### config.mk
export PLATFORM = ihp-sg13g2
export DESIGN_NAME = text_writer_flat
export DESIGN_NICKNAME = d
export VERILOG_FILES = /design/src/rtl/text_pkg.sv /design/src/rtl/text_writer_if.sv /design/src/rtl/text_writer_btn_edge.sv /design/src/rtl/text_writer.sv /design/src/flat_wrapper.sv
export SDC_FILE = /design/constraint.sdc
export NUM_CORES = 1
export LEC_CHECK = 0
export BUFFER_PORTS_ARGS = -buffer_cell sg13g2_buf_2
export CAP_MARGIN = 20
export CELL_PAD_IN_SITES_DETAIL_PLACEMENT = 0
export CELL_PAD_IN_SITES_GLOBAL_PLACEMENT = 1
export CORE_MARGIN = 20
export CORE_UTILIZATION = 55
export DETAILED_ROUTE_END_ITERATION = 6
export PLACE_DENSITY = 0.85
export SYNTH_ARGS = -nofsm -noshare
export SYNTH_HDL_FRONTEND = slang
export SYNTH_SLANG_ARGS = --single-unit
### constraint.sdc
create_clock -name clk -period 3.6 [get_ports clk]
set_input_delay 0.72 -clock clk [delete_from_list [all_inputs] [get_ports clk]]
set_output_delay 0.72 -clock clk [all_outputs]
set_load 0.05 [all_outputs]
### src/rtl/text_pkg.sv
// Constants and state type shared by the text writer and the display effect blocks.
package text_pkg;

  localparam int unsigned NUM_SLOTS = 7;
  localparam int unsigned SLOT_W    = 3;
  localparam int unsigned CHECK_W   = 4;
  localparam int unsigned CHAR_W    = 7;

  localparam logic [CHAR_W-1:0]  CHAR_MAX    = 7'd36;
  localparam logic [CHAR_W-1:0]  BLANK_INDEX = 7'd36;
  localparam logic [CHECK_W-1:0] CHECK_IDLE  = 4'hF;
  localparam logic [SLOT_W-1:0]  LAST_SLOT   = SLOT_W'(NUM_SLOTS - 1);

  typedef enum logic {
    SCAN  = 1'b0,
    CLEAR = 1'b1
  } state_e;

  // Slot index successor, wrapping from the last slot back to 0.
  function automatic logic [SLOT_W-1:0] slot_inc(input logic [SLOT_W-1:0] s);
    return (s == LAST_SLOT) ? '0 : SLOT_W'(s + 1);
  endfunction

endpackage

### src/rtl/text_writer_if.sv
// Slot-write stream from the text writer to the display effect modules.
interface text_writer_if;
  import text_pkg::*;

  logic [CHECK_W-1:0] check;
  logic [CHAR_W-1:0]  text_index;

  modport master (output check, output text_index);
  modport slave  (input  check, input  text_index);
endinterface

### src/rtl/text_writer_btn_edge.sv
// Rising-edge detector for one debounced, already synchronous push-button.
module btn_edge (
  input  logic clk,
  input  logic rst,
  input  logic btn,
  output logic rise_c
);

  logic prev;

  always_ff @(posedge clk or posedge rst) begin
    if (rst) prev <= 1'b0;
    else     prev <= btn;
  end

  assign rise_c = btn & ~prev;

endmodule

### src/rtl/text_writer.sv
// Seven-slot character buffer edited from push-buttons and streamed continuously as slot writes.
module text_writer
  import text_pkg::*;
(
  input  logic              clk,
  input  logic              rst,
  input  logic              edit_en,
  input  logic              btn_up,
  input  logic              btn_down,
  input  logic              btn_next,
  input  logic              btn_clear,
  text_writer_if.master     wr,
  output logic [SLOT_W-1:0] cursor,
  output logic              busy
);

  state_e              state, state_nx;
  logic [SLOT_W-1:0]   scan_ptr, scan_ptr_nx, clr_k, clr_k_nx, cursor_nx;
  logic [CHECK_W-1:0]  check_nx;
  logic [CHAR_W-1:0]   text_index_nx;
  logic                busy_nx;
  logic [CHAR_W-1:0]   slots [NUM_SLOTS];
  logic                wr_en;
  logic [SLOT_W-1:0]   wr_slot;
  logic [CHAR_W-1:0]   wr_val, cur_val;
  logic                up_c, down_c, next_c, clear_c, start_clear_c;

  btn_edge u_up    (.clk(clk), .rst(rst), .btn(btn_up),    .rise_c(up_c));
  btn_edge u_down  (.clk(clk), .rst(rst), .btn(btn_down),  .rise_c(down_c));
  btn_edge u_next  (.clk(clk), .rst(rst), .btn(btn_next),  .rise_c(next_c));
  btn_edge u_clear (.clk(clk), .rst(rst), .btn(btn_clear), .rise_c(clear_c));

  assign cur_val       = slots[cursor];
  assign start_clear_c = edit_en & clear_c;

  always_ff @(posedge clk or posedge rst) begin
    if (rst) state <= SCAN;
    else     state <= state_nx;
  end

  always_comb begin
    state_nx = state;
    case (state)
      SCAN:    if (start_clear_c) state_nx = CLEAR;
      CLEAR:   if (clr_k == LAST_SLOT) state_nx = SCAN;
      default: state_nx = SCAN;
    endcase
  end

  // Next values for the registered outputs, pointers and the single buffer write port.
  always_comb begin
    scan_ptr_nx   = scan_ptr;
    clr_k_nx      = clr_k;
    cursor_nx     = cursor;
    busy_nx       = busy;
    check_nx      = wr.check;
    text_index_nx = wr.text_index;
    wr_en         = 1'b0;
    wr_slot       = cursor;
    wr_val        = cur_val;
    case (state)
      SCAN: begin
        if (start_clear_c) begin
          // Clear step k=0 is presented on the same edge that samples the clear button.
          clr_k_nx      = '0;
          busy_nx       = 1'b1;
          check_nx      = '0;
          text_index_nx = BLANK_INDEX;
          wr_en         = 1'b1;
          wr_slot       = '0;
          wr_val        = BLANK_INDEX;
        end else begin
          check_nx      = CHECK_W'(scan_ptr);
          text_index_nx = slots[scan_ptr];
          scan_ptr_nx   = slot_inc(scan_ptr);
          if (edit_en) begin
            if (up_c && !down_c) begin
              wr_en  = 1'b1;
              wr_val = (cur_val == CHAR_MAX) ? '0 : CHAR_W'(cur_val + 1);
            end else if (down_c && !up_c) begin
              wr_en  = 1'b1;
              wr_val = (cur_val == '0) ? CHAR_MAX : CHAR_W'(cur_val - 1);
            end
            if (next_c) cursor_nx = slot_inc(cursor);
          end
        end
      end
      CLEAR: begin
        if (clr_k == LAST_SLOT) begin
          // Leaving CLEAR doubles as the first scan write, slot 0.
          busy_nx       = 1'b0;
          cursor_nx     = '0;
          check_nx      = '0;
          text_index_nx = slots[0];
          scan_ptr_nx   = SLOT_W'(1);
        end else begin
          clr_k_nx      = slot_inc(clr_k);
          check_nx      = CHECK_W'(slot_inc(clr_k));
          text_index_nx = BLANK_INDEX;
          wr_en         = 1'b1;
          wr_slot       = slot_inc(clr_k);
          wr_val        = BLANK_INDEX;
        end
      end
      default: ;
    endcase
  end

  always_ff @(posedge clk or posedge rst) begin
    if (rst) begin
      scan_ptr      <= '0;
      clr_k         <= '0;
      cursor        <= '0;
      busy          <= 1'b0;
      wr.check      <= CHECK_IDLE;
      wr.text_index <= BLANK_INDEX;
    end else begin
      scan_ptr      <= scan_ptr_nx;
      clr_k         <= clr_k_nx;
      cursor        <= cursor_nx;
      busy          <= busy_nx;
      wr.check      <= check_nx;
      wr.text_index <= text_index_nx;
    end
  end

  always_ff @(posedge clk or posedge rst) begin
    if (rst) begin
      for (int i = 0; i < NUM_SLOTS; i++) slots[i] <= BLANK_INDEX;
    end else if (wr_en) begin
      slots[wr_slot] <= wr_val;
    end
  end

endmodule
### src/flat_wrapper.sv
// flat-port wrapper written by rule: the top's interface ports become plain ports
module text_writer_flat import text_pkg::*;
  (clk, rst, edit_en, btn_up, btn_down, btn_next, btn_clear, cursor, busy, wr_check, wr_text_index);
  text_writer_if wr_i ();
  input  logic clk;
  input  logic rst;
  input  logic edit_en;
  input  logic btn_up;
  input  logic btn_down;
  input  logic btn_next;
  input  logic btn_clear;
  output logic [SLOT_W-1:0] cursor;
  output logic busy;
  output wire logic [$bits(wr_i.check)-1:0] wr_check;
  output wire logic [$bits(wr_i.text_index)-1:0] wr_text_index;
  assign wr_check = wr_i.check;
  assign wr_text_index = wr_i.text_index;
  text_writer u_core (.clk(clk), .rst(rst), .edit_en(edit_en), .btn_up(btn_up), .btn_down(btn_down), .btn_next(btn_next), .btn_clear(btn_clear), .wr(wr_i), .cursor(cursor), .busy(busy));
endmodule
# Word level (Yosys, flattened, before mapping)
# Cells that the tools add are included.
# Widths: inputs -> output; s select.
dict set report totals {
  ff_bits 75
  input_bits 7
  output_inout_bits 15
  elab_cells 110
}
dict set report op_classes {
  n_addsub 5
  n_lt_le_gt_ge 4
  eq_ne 10
  muxes 50
  bitwise 13
  reduce_logical 10
}
# operator count
set ops {}
lappend ops {{$mux 7} 14}
lappend ops {{$bwmux 49} 1}
lappend ops {{$bmux 7 s3} 2}
lappend ops {{$mux 3} 14}
lappend ops {{$pmux 7 s2} 2}
lappend ops {{$pmux 3 s2} 4}
lappend ops {{$demux 7 s3} 1}
lappend ops {{$ge 4x4->1 const B} 3}
lappend ops {{$not 3->4} 3}
lappend ops {{$add 3x1->3 const B} 3}
lappend ops {{$eq 3x3->1 const B} 3}
lappend ops {{$mux 1} 8}
lappend ops {{$ne 2x2->1 const B} 4}
lappend ops {{$pmux 4 s2} 1}
lappend ops {{$add 7x1->7 const B} 1}
lappend ops {{$eq 7x6->1 const B} 1}
lappend ops {{$logic_not 7->1} 1}
lappend ops {{$sub 7x1->7 const B} 1}
lappend ops {{$pmux 1 s2} 3}
lappend ops {{$reduce_and 2->1} 3}
lappend ops {{$and 1x1->1} 5}
lappend ops {{$not 1->1} 5}
lappend ops {{$lt 4x1->1 const B} 1}
lappend ops {{$ne 2x1->1 const B} 2}
lappend ops {{other kinds (3)} 6}

# Depth between registers and ports, before layout
# Gate-level depths: netlist (run 1).
dict set report depth {
  ltp_word 12
  depth_mapped 13
  mapped_depth_nobuf 8
}

# Modules after synthesis
# A second synthesis (run 1) with hierarchy kept.
dict set report hier_totals {
  hier_cells 568
  hier_area_um2 8706.0
}
# mod n_inst cells_each area_each_um2 seq_area_each_um2
set modules_own_cells {}
lappend modules_own_cells {text_writer 1 556 8437.5 3478.2}
lappend modules_own_cells {btn_edge 4 3 67.1 49.0}

# Worst setup path before layout (run 1)
# OpenSTA, ideal clock, no wires.
dict set report synth_timing {
  path_kind {input to register}
  start {input port edit_en}
  end {register u_core.slots[28] in the netlist's numbering}
  setup_time_ns 0.118
  arrival_time_ns 1.844
  required_ns 3.482
  slack_ns 1.637
  path_stages 11
  path_buffers 4
  cell_sequence {buf_2 -> nand3b_1 -> buf_1 -> and2_1 -> buf_2 -> a21o_1 -> a21o_1 -> nor2_1 -> nand2_1 -> buf_1 -> mux2_1}
}
dict set report synth_between {
  elab_chain_len 9
  elab_cells_between_ends 16
  classes_between {order compare: 2; mux: 11; bitwise: 2; reduce/logical: 1}
}
# element line_no
set synth_rtl {}
lappend synth_rtl {{start: declaration} flat_wrapper.sv:7} ;# input logic edit_en;
lappend synth_rtl {{$and 1x1->1} text_writer.sv:34} ;# assign start_clear_c = edit_en & clear_c;
lappend synth_rtl {{$mux 3} text_writer.sv:63} ;# if (start_clear_c) begin
lappend synth_rtl {{$pmux 3 s2} text_writer.sv:61} ;# case (state)
lappend synth_rtl {{$not 3->4 (implied by the code)} text_writer.sv:131} ;# slots[wr_slot] <= wr_val;
lappend synth_rtl {{$ge 4x4->1 (implied by the code) or $lt 4x1->1 (tied branches)} text_writer.sv:131}
lappend synth_rtl {{$logic_and 1x1->1 (implied by the code)} text_writer.sv:131}
lappend synth_rtl {{$mux 7 (implied by the code)} text_writer.sv:131}
lappend synth_rtl {{$demux 7 s3} text_writer.sv:131}
lappend synth_rtl {{$bwmux 49} text_writer.sv:131}
lappend synth_rtl {{end signal: indexed assignment} text_writer.sv:131}
lappend synth_rtl {{end: declaration} text_writer.sv:22} ;# logic [CHAR_W-1:0] slots [NUM_SLOTS];
# Several ways; a longest one is shown, not always the timed one.
# A chain may end at the register's enable or synchronous reset.

# Final worst setup path (run 1)
dict set report layout_timing {
  start {register u_core.cursor[1]}
  end {register u_core.slots[30] in the netlist's numbering}
}
dict set report layout_between {
  elab_chain_len 12
  elab_cells_between_ends 26
  classes_between {add/sub: 2; order compare: 2; eq/ne: 1; mux: 17; bitwise: 2; reduce/logical: 2}
}
# element line_no
set layout_rtl {}
lappend layout_rtl {{start: declaration} text_writer.sv:13} ;# output logic [SLOT_W-1:0] cursor,
lappend layout_rtl {{start signal: assignment} text_writer.sv:120} ;# cursor <= cursor_nx;
lappend layout_rtl {{$not 3->4 (implied by the code)} text_writer.sv:33} ;# assign cur_val = slots[cursor];
lappend layout_rtl {{$bmux 7 s3} text_writer.sv:33}
lappend layout_rtl {{$mux 7 (implied by the code) (2 in a row)} text_writer.sv:33}
lappend layout_rtl {{$sub 7x1->7 or $logic_not 7->1 (tied branches)} text_writer.sv:82} ;# wr_val = (cur_val == '0) ? CHAR_MAX : CHAR_W'(cur_val - 1);
lappend layout_rtl {{$mux 7} text_writer.sv:82}
lappend layout_rtl {{$mux 7} text_writer.sv:80} ;# end else if (down_c && !up_c) begin
lappend layout_rtl {{$mux 7} text_writer.sv:77} ;# if (up_c && !down_c) begin
lappend layout_rtl {{$mux 7} text_writer.sv:76} ;# if (edit_en) begin
lappend layout_rtl {{$mux 7} text_writer.sv:63}
lappend layout_rtl {{$pmux 7 s2} text_writer.sv:61}
lappend layout_rtl {{$bwmux 49 (*)} text_writer.sv:131}
# Every way passes the cells marked *; elsewhere a longest branch is shown, timed or not. The select of a mux whose other input is x is not followed.

==> results of run 1 <==
routing by layer:
metal | track usage (%) | wire length [um] | share of wire (%) | vias to the layer above
Metal5 | 0 | 0 | 0 | -
Metal4 | 0.03529 | 686 | 4.7 | 0
Metal3 | 12.90 | 6780 | 47 | 102
Metal2 | 19.34 | 7028 | 48 | 1554
Metal1 | - | - | - | 1677
worst min-delay path: cells and delay by family, from the launching register on:
kind,cells,cell delay (ns)
flops,1,0.20
simple gates,1,0.04
compound gates,1,0.04
sequential cells by signal (all words and copies together) (netlist names):
register,count
u_core.wr.text_index,7
u_core.u_next.prev,1
u_core.u_down.prev,1
u_core.scan_ptr,3
u_core.busy,1
u_core.state,1
u_core.slots,49
u_core.cursor,3
u_core.u_clear.prev,1
u_core.clr_k,3
u_core.u_up.prev,1
u_core.wr.check,4
kinds of logic (layout without fill, tap and decap cells):
| kind of cell | count (synthesis) | count (layout) | synth area share (%) |
|---|---|---|---|
| AOI/OAI and AO/OA | 96 | 96 | 13.02 |
| other | 1 | 1 | 0.09163 |
| muxes | 73 | 73 | 18.49 |
| xor gates and xnor gates | 2 | 2 | 0.3665 |
| and+or+nand+nor | 126 | 126 | 14.73 |
| DFF | 75 | 75 | 46.39 |
| buffers and inverters | 60 | 95 | 6.918 |
where the power goes:
group          internal [mW]  switching, mW
Clock                  0.339          0.220
Sequential              1.47          0.143
Combinational          0.616          0.705
cell usage after synthesis, types with 7 or more instances:
cell type	instances
buf_1	19
o21ai_1	40
nor3_1	10
nor2_1	22
nor2b_1	8
inv_1	19
and2_1	12
mux2_1	66
mux4_1	7
buf_2	13
nand2b_1	21
a21o_1	11
dfrbpq_1	75
a22oi_1	19
a221oi_1	13
nand2_1	21
a21oi_1	10
path summary, 6_finish.rpt:
kind | start | to | slack, ns | depth (start not counted)
min in group asynchronous | rst | u_core.slots[7] | 0.67 | 2
min reg2reg | u_core.slots[44] | u_core.wr.text_index[2] | 0.32 | 2
max in group asynchronous | rst | u_core.wr.check[2] | 2.17 | 5
max reg2reg | u_core.cursor[1] | u_core.slots[30] | 1.19 | 9
min | u_core.slots[44] | u_core.wr.text_index[2] | 0.32 | 2
max | u_core.cursor[1] | u_core.slots[30] | 1.19 | 9
final cells by class:
class	instances	area (um2)	share of cell area [%]
tie	1	7.258	0.08716
timing repair buffer	54	430.0	5.165
inverter	19	103.4	1.242
multi-input combinational	297	3692	44.35
sequential	75	3674	44.13
clock buffer	17	391.9	4.707
clock inverter	5	27.22	0.3269
per-stage QoR:
stage	std cells	util, %	instance area (um2)	setup WS [ns]	total power, mW
after detailed placement	446	56.46	7907	1.148	2.943
after global routing	468	59.45	8326	0.9609	3.672
final	468	59.45	8326	1.190	3.495
after CTS	468	59.45	8326	1.205	3.502
after floorplan	433	-	7922	1.368	2.705
after global placement	446	56.46	7907	1.243	2.921
==> flow_metrics.env, run 1 <==
export IMPL_drt_iter0_drc=252
export IMPL_coreArea_um2=14010
export IMPL_initial_core_util_pct=56.56
export IMPL_post_dp_hpwl_um=11210
export IMPL_hold_ws_ns=0.3193
export IMPL_cts_hold_buf=0
export IMPL_slowest_delay_ns=0.35
export IMPL_ios=22
export IMPL_clock_skew_ns=0.008686
export IMPL_slew_violations=0
export IMPL_fmax_mhz=415.0
export IMPL_final_cell_mix="dfrbpq_1, mux2_1, o21ai_1, buf_1, inv_1"
export IMPL_syn_nets=440
export IMPL_via_per_inst=7.122
export IMPL_track_usage_pct=7.885
export IMPL_tritoncts="built"
export IMPL_crit_path_start_kind="flip-flop"
export IMPL_clock_latency_ns=0.33
export IMPL_maxCapViolations=0
export IMPL_cts_sinks=75
export IMPL_nWellTaps=0
export IMPL_yosys_area_top_type="dfrbpq_1"
export IMPL_postCtsResizedCells=0
export IMPL_yosysWarnings=1
export IMPL_num_antenna_cells=0
export IMPL_critPathBufInv=2
export IMPL_fin_crit_ns=2.410
export IMPL_rows=31
export IMPL_ys_flop_type="dfrbpq_1"
export IMPL_area_growth_pct=5.108
export IMPL_root_buffer="buf_4"
export IMPL_status="finished, violations left"
export IMPL_worst_pin_slew_ns=0.5195
export IMPL_drive_gt1_share_pct=9.829
export IMPL_postCtsSetupBuffers=0
export IMPL_fillers=722
export IMPL_netlist_instances=433
export IMPL_power_leakage_nw=400.3
export IMPL_worst_setup_path_end_kind="flip-flop"
export IMPL_power_density_nw_per_um2=419.8
export IMPL_violations="fanout limit"
export IMPL_cts_reportedPaths_clkPinSlew_ns=0.03
export IMPL_place_gp_congestion=0.4874
export IMPL_syn_avg_cell_area_um2=18.29
export IMPL_setup_viol=0
export IMPL_dr_pass1_iters=4
export IMPL_hp_class="reg2reg"
export IMPL_first_global_vias=3412
export IMPL_synth_yosys_seq_area_share_pct=46.39
export IMPL_antenna_found_initial=0
export IMPL_overflow=0
export IMPL_htree_levels=4
export IMPL_vias=3333
export IMPL_vdd_drop_max_v=0.004398
export IMPL_drv_fanout=1
export IMPL_numCtsBuffers=17
export IMPL_slew_headroom_pct=79.28
export IMPL_hold_viol=0
export IMPL_post_route_period_util_pct=66.93
export IMPL_grt_max_degree=17
export IMPL_die_height_um=160.0
export IMPL_cp_required_ns=3.81
export IMPL_fin_tns_setup_ns=0
export IMPL_die_x_um=160.0
export IMPL_ys_types=37
export IMPL_syn_area_um2=7922
export IMPL_critical_path_cell_chain="buf_1 > nor2b_1 > a221oi_1 > buf_1 > nor4_2 > a221oi_1 > nand2b_1 > a22oi_1 > mux2_1"
export IMPL_yosys_area_top_type_share_pct=46.39
export IMPL_slowest_stage="nor2b_1"
export IMPL_cts_max_path_buffers=2
export IMPL_final_common_cell="dfrbpq_1"
export IMPL_grt_pass1_wl_um=22900
export IMPL_finalNetCount=472
export IMPL_ys_ff_latch=75
export IMPL_rsz0062_at_grt="no"
export IMPL_die_area_um2=25600
export IMPL_drc_errors=0
export IMPL_synth_area_leaders="dfrbpq_1, mux2_1, o21ai_1"
export IMPL_arrival_ns=2.62
export IMPL_path_class="reg2reg"
export IMPL_drt_total_wl_um=14500
export IMPL_critPathMaxFanout=8
export IMPL_io_buffers=21
export IMPL_antenna_left=0
export IMPL_wire_per_inst_um=30.97
export IMPL_crit_family="simple AND/OR/NAND/NOR gates"
No activity file was read; power rests on OpenSTA's default activity.
==> run 2: changes to the inputs <==
CORE_UTILIZATION = 46   (was 55)
PLACE_DENSITY = 0.75   (was 0.85)
clock period = 2 ns   (was 3.6 ns; I/O delays follow)
==> flow_metrics.env, run 2 (synthesis results as in run 1) <==
export IMPL_worst_pin_slew_ns=0.2907
export IMPL_hold_ws_ns=0.1602
export IMPL_area_growth_pct=7.994
export IMPL_arrival_ns=2.11
export IMPL_vdd_drop_max_v=0.01007
export IMPL_root_buffer="buf_4"
export IMPL_post_route_period_util_pct=95.05
export IMPL_power_leakage_nw=559.2
export IMPL_reg2reg_to="u_core.slots[29]"
export IMPL_crit_path_start_kind="flip-flop"
export IMPL_fin_tns_setup_ns=0
export IMPL_clock_skew_ns=0.006035
export IMPL_coreArea_um2=16840
export IMPL_net_switching_power_mw=1.975
export IMPL_die_area_um2=29320
export IMPL_power_density_nw_per_um2=752.7
export IMPL_hp_class="in2reg"
export IMPL_comb_power_share_pct=39.1
export IMPL_path_class="reg2reg"
export IMPL_slew_headroom_pct=88.41
export IMPL_top_usage_layer="Metal2"
export IMPL_clock_latency_ns=0.33
export IMPL_overflow=0
export IMPL_vias=3331
export IMPL_drv_fanout=1
export IMPL_rows=34
export IMPL_place_ws_ns=0.01307
export IMPL_swShare_pct=30.67
export IMPL_initial_core_util_pct=47.04
export IMPL_drive_gt1_share_pct=12.98
export IMPL_seqPwrFrac_pct=45.1
export IMPL_die_height_um=171.2
export IMPL_cts_sinks=75
export IMPL_largest_reg_flops=49
export IMPL_drc_errors=0
export IMPL_num_antenna_cells=0
export IMPL_p_total_mw=6.439
export IMPL_first_global_vias=3479
export IMPL_critPathMaxFanout=7
export IMPL_status="finished, violations left"
export IMPL_fin_ws_ns=0.09898
export IMPL_endpoint="u_core.slots[29]"
export IMPL_die_x_um=171.2
export IMPL_crit_start="u_core.cursor[0]"
export IMPL_top_regs="u_core.slots (49), u_core.wr.text_index (7), u_core.wr.check (4)"
export IMPL_hold_viol=0
export IMPL_track_usage_pct=7.256
export IMPL_io_buffers=21
export IMPL_top_register="u_core.slots"
export IMPL_reg2reg_from="u_core.cursor[0]"
export IMPL_intPower_mw=4.464
export IMPL_place_gp_congestion=0.4820
export IMPL_setup_viol=0
export IMPL_final_cell_mix="dfrbpq_1, mux2_1, buf_1, o21ai_1, buf_2"
export IMPL_post_dp_hpwl_um=11640
export IMPL_via_per_inst=6.757
export IMPL_antenna_found_initial=0
export IMPL_wire_per_inst_um=30.54
export IMPL_cts_reportedPaths_clkPinSlew_ns=0.04
export IMPL_finalNetCount=497
export IMPL_worst_setup_path_end_kind="flip-flop"
export IMPL_drt_total_wl_um=15060
export IMPL_final_common_cell="dfrbpq_1"
export IMPL_nWellTaps=0
export IMPL_htree_levels=4
export IMPL_grt_pass1_wl_um=23410
export IMPL_grtUsagemetal4_pct=0
export IMPL_metal2_usage_pct=17.40
export IMPL_violations="fanout limit"
export IMPL_maxCapViolations=0
export IMPL_cts_max_path_buffers=2
export IMPL_r2r_cells=10
export IMPL_numCtsBuffers=17
export IMPL_antenna_left=0
export IMPL_ios=22
export IMPL_drt_iter0_drc=183
export IMPL_tritoncts="built"
export IMPL_slew_violations=0
export IMPL_dr_pass1_iters=4
export IMPL_fmax_mhz=526.0
export IMPL_fin_crit_ns=1.901
export IMPL_cp_required_ns=2.21
export IMPL_pwr_share_clk_pct=15.8
export IMPL_grt_max_degree=17
export IMPL_gr_usage_metal3_pct=12.19
export IMPL_reg2reg_slack_ns=0.1
export IMPL_rsz0062_at_grt="yes"
[run 2: cell type report]
type	count	area, um2
fillers	970	8286
multi-input cells	297	3692
flip-flops and latches	75	3676
repair buffers	79	656.8
clock buffers	17	391.9
inverters	19	103.4
clock inverters	5	27.22
tie cells	1	7.258
[run 2: routing by layer]
metal | part of all wire [%] | wire (um)
Metal4 | 2.0 | 302
Metal5 | 0 | 0
Metal3 | 48 | 7252
Metal2 | 50 | 7502
[run 2: how the worst min path moves through the flow]
stage               cells past startpoint                 endpoint  slack, ns              from
floorplan                               2  u_core.wr.text_index[2]       0.28  u_core.slots[44]
global placement                        2              u_core.busy       0.29       u_core.busy
detailed placement                      2              u_core.busy       0.30       u_core.busy
CTS                                     1         u_core.u_up.prev       0.15            btn_up
global route                            1       u_core.u_down.prev       0.13          btn_down
finish                                  1         u_core.u_up.prev       0.16            btn_up
[run 2: worst max-delay path, stage by stage (launching register included)]
cell and delay, ns:
dfrbpq_2 0.24, buf_1 0.16, o21ai_1 0.15, a221oi_1 0.25, buf_2 0.15, buf_1 0.13
xor2_1 0.16, nand2_1 0.08, o21ai_1 0.05, and3_1 0.26, mux2_1 0.15
[run 2: power by group through the flow]
stage          combinational [mW]  sequential, mW  clock [mW]
2_1_floorplan                2.01            2.86           0
3_3_place_gp                 2.45            2.92           0
3_5_place_dp                 2.46            2.92           0
4_1_cts                      2.47            2.90        1.04
5_1_grt                      2.73            2.94        1.10
6_report                     2.52            2.90        1.02
[run 2: what timing repair did]
action | in CTS | in global routing
endpoints found under the setup margin | 5 | 49
gates resized for setup | 0 | 2
hold buffers | 0 | 0
pin swaps | 1 | 3
hold endpoints to repair | 0 | 0
setup buffers | 0 | 3
[run 2: through the flow]
step / utilization [%] / cell area, um2 / std cells
final: 50.80 / 8555 / 493
after global routing: 50.80 / 8555 / 493
after global placement: 48.05 / 8092 / 468
after CTS: 50.54 / 8511 / 490
after floorplan: - / 7922 / 433
after detailed placement: 48.05 / 8092 / 468
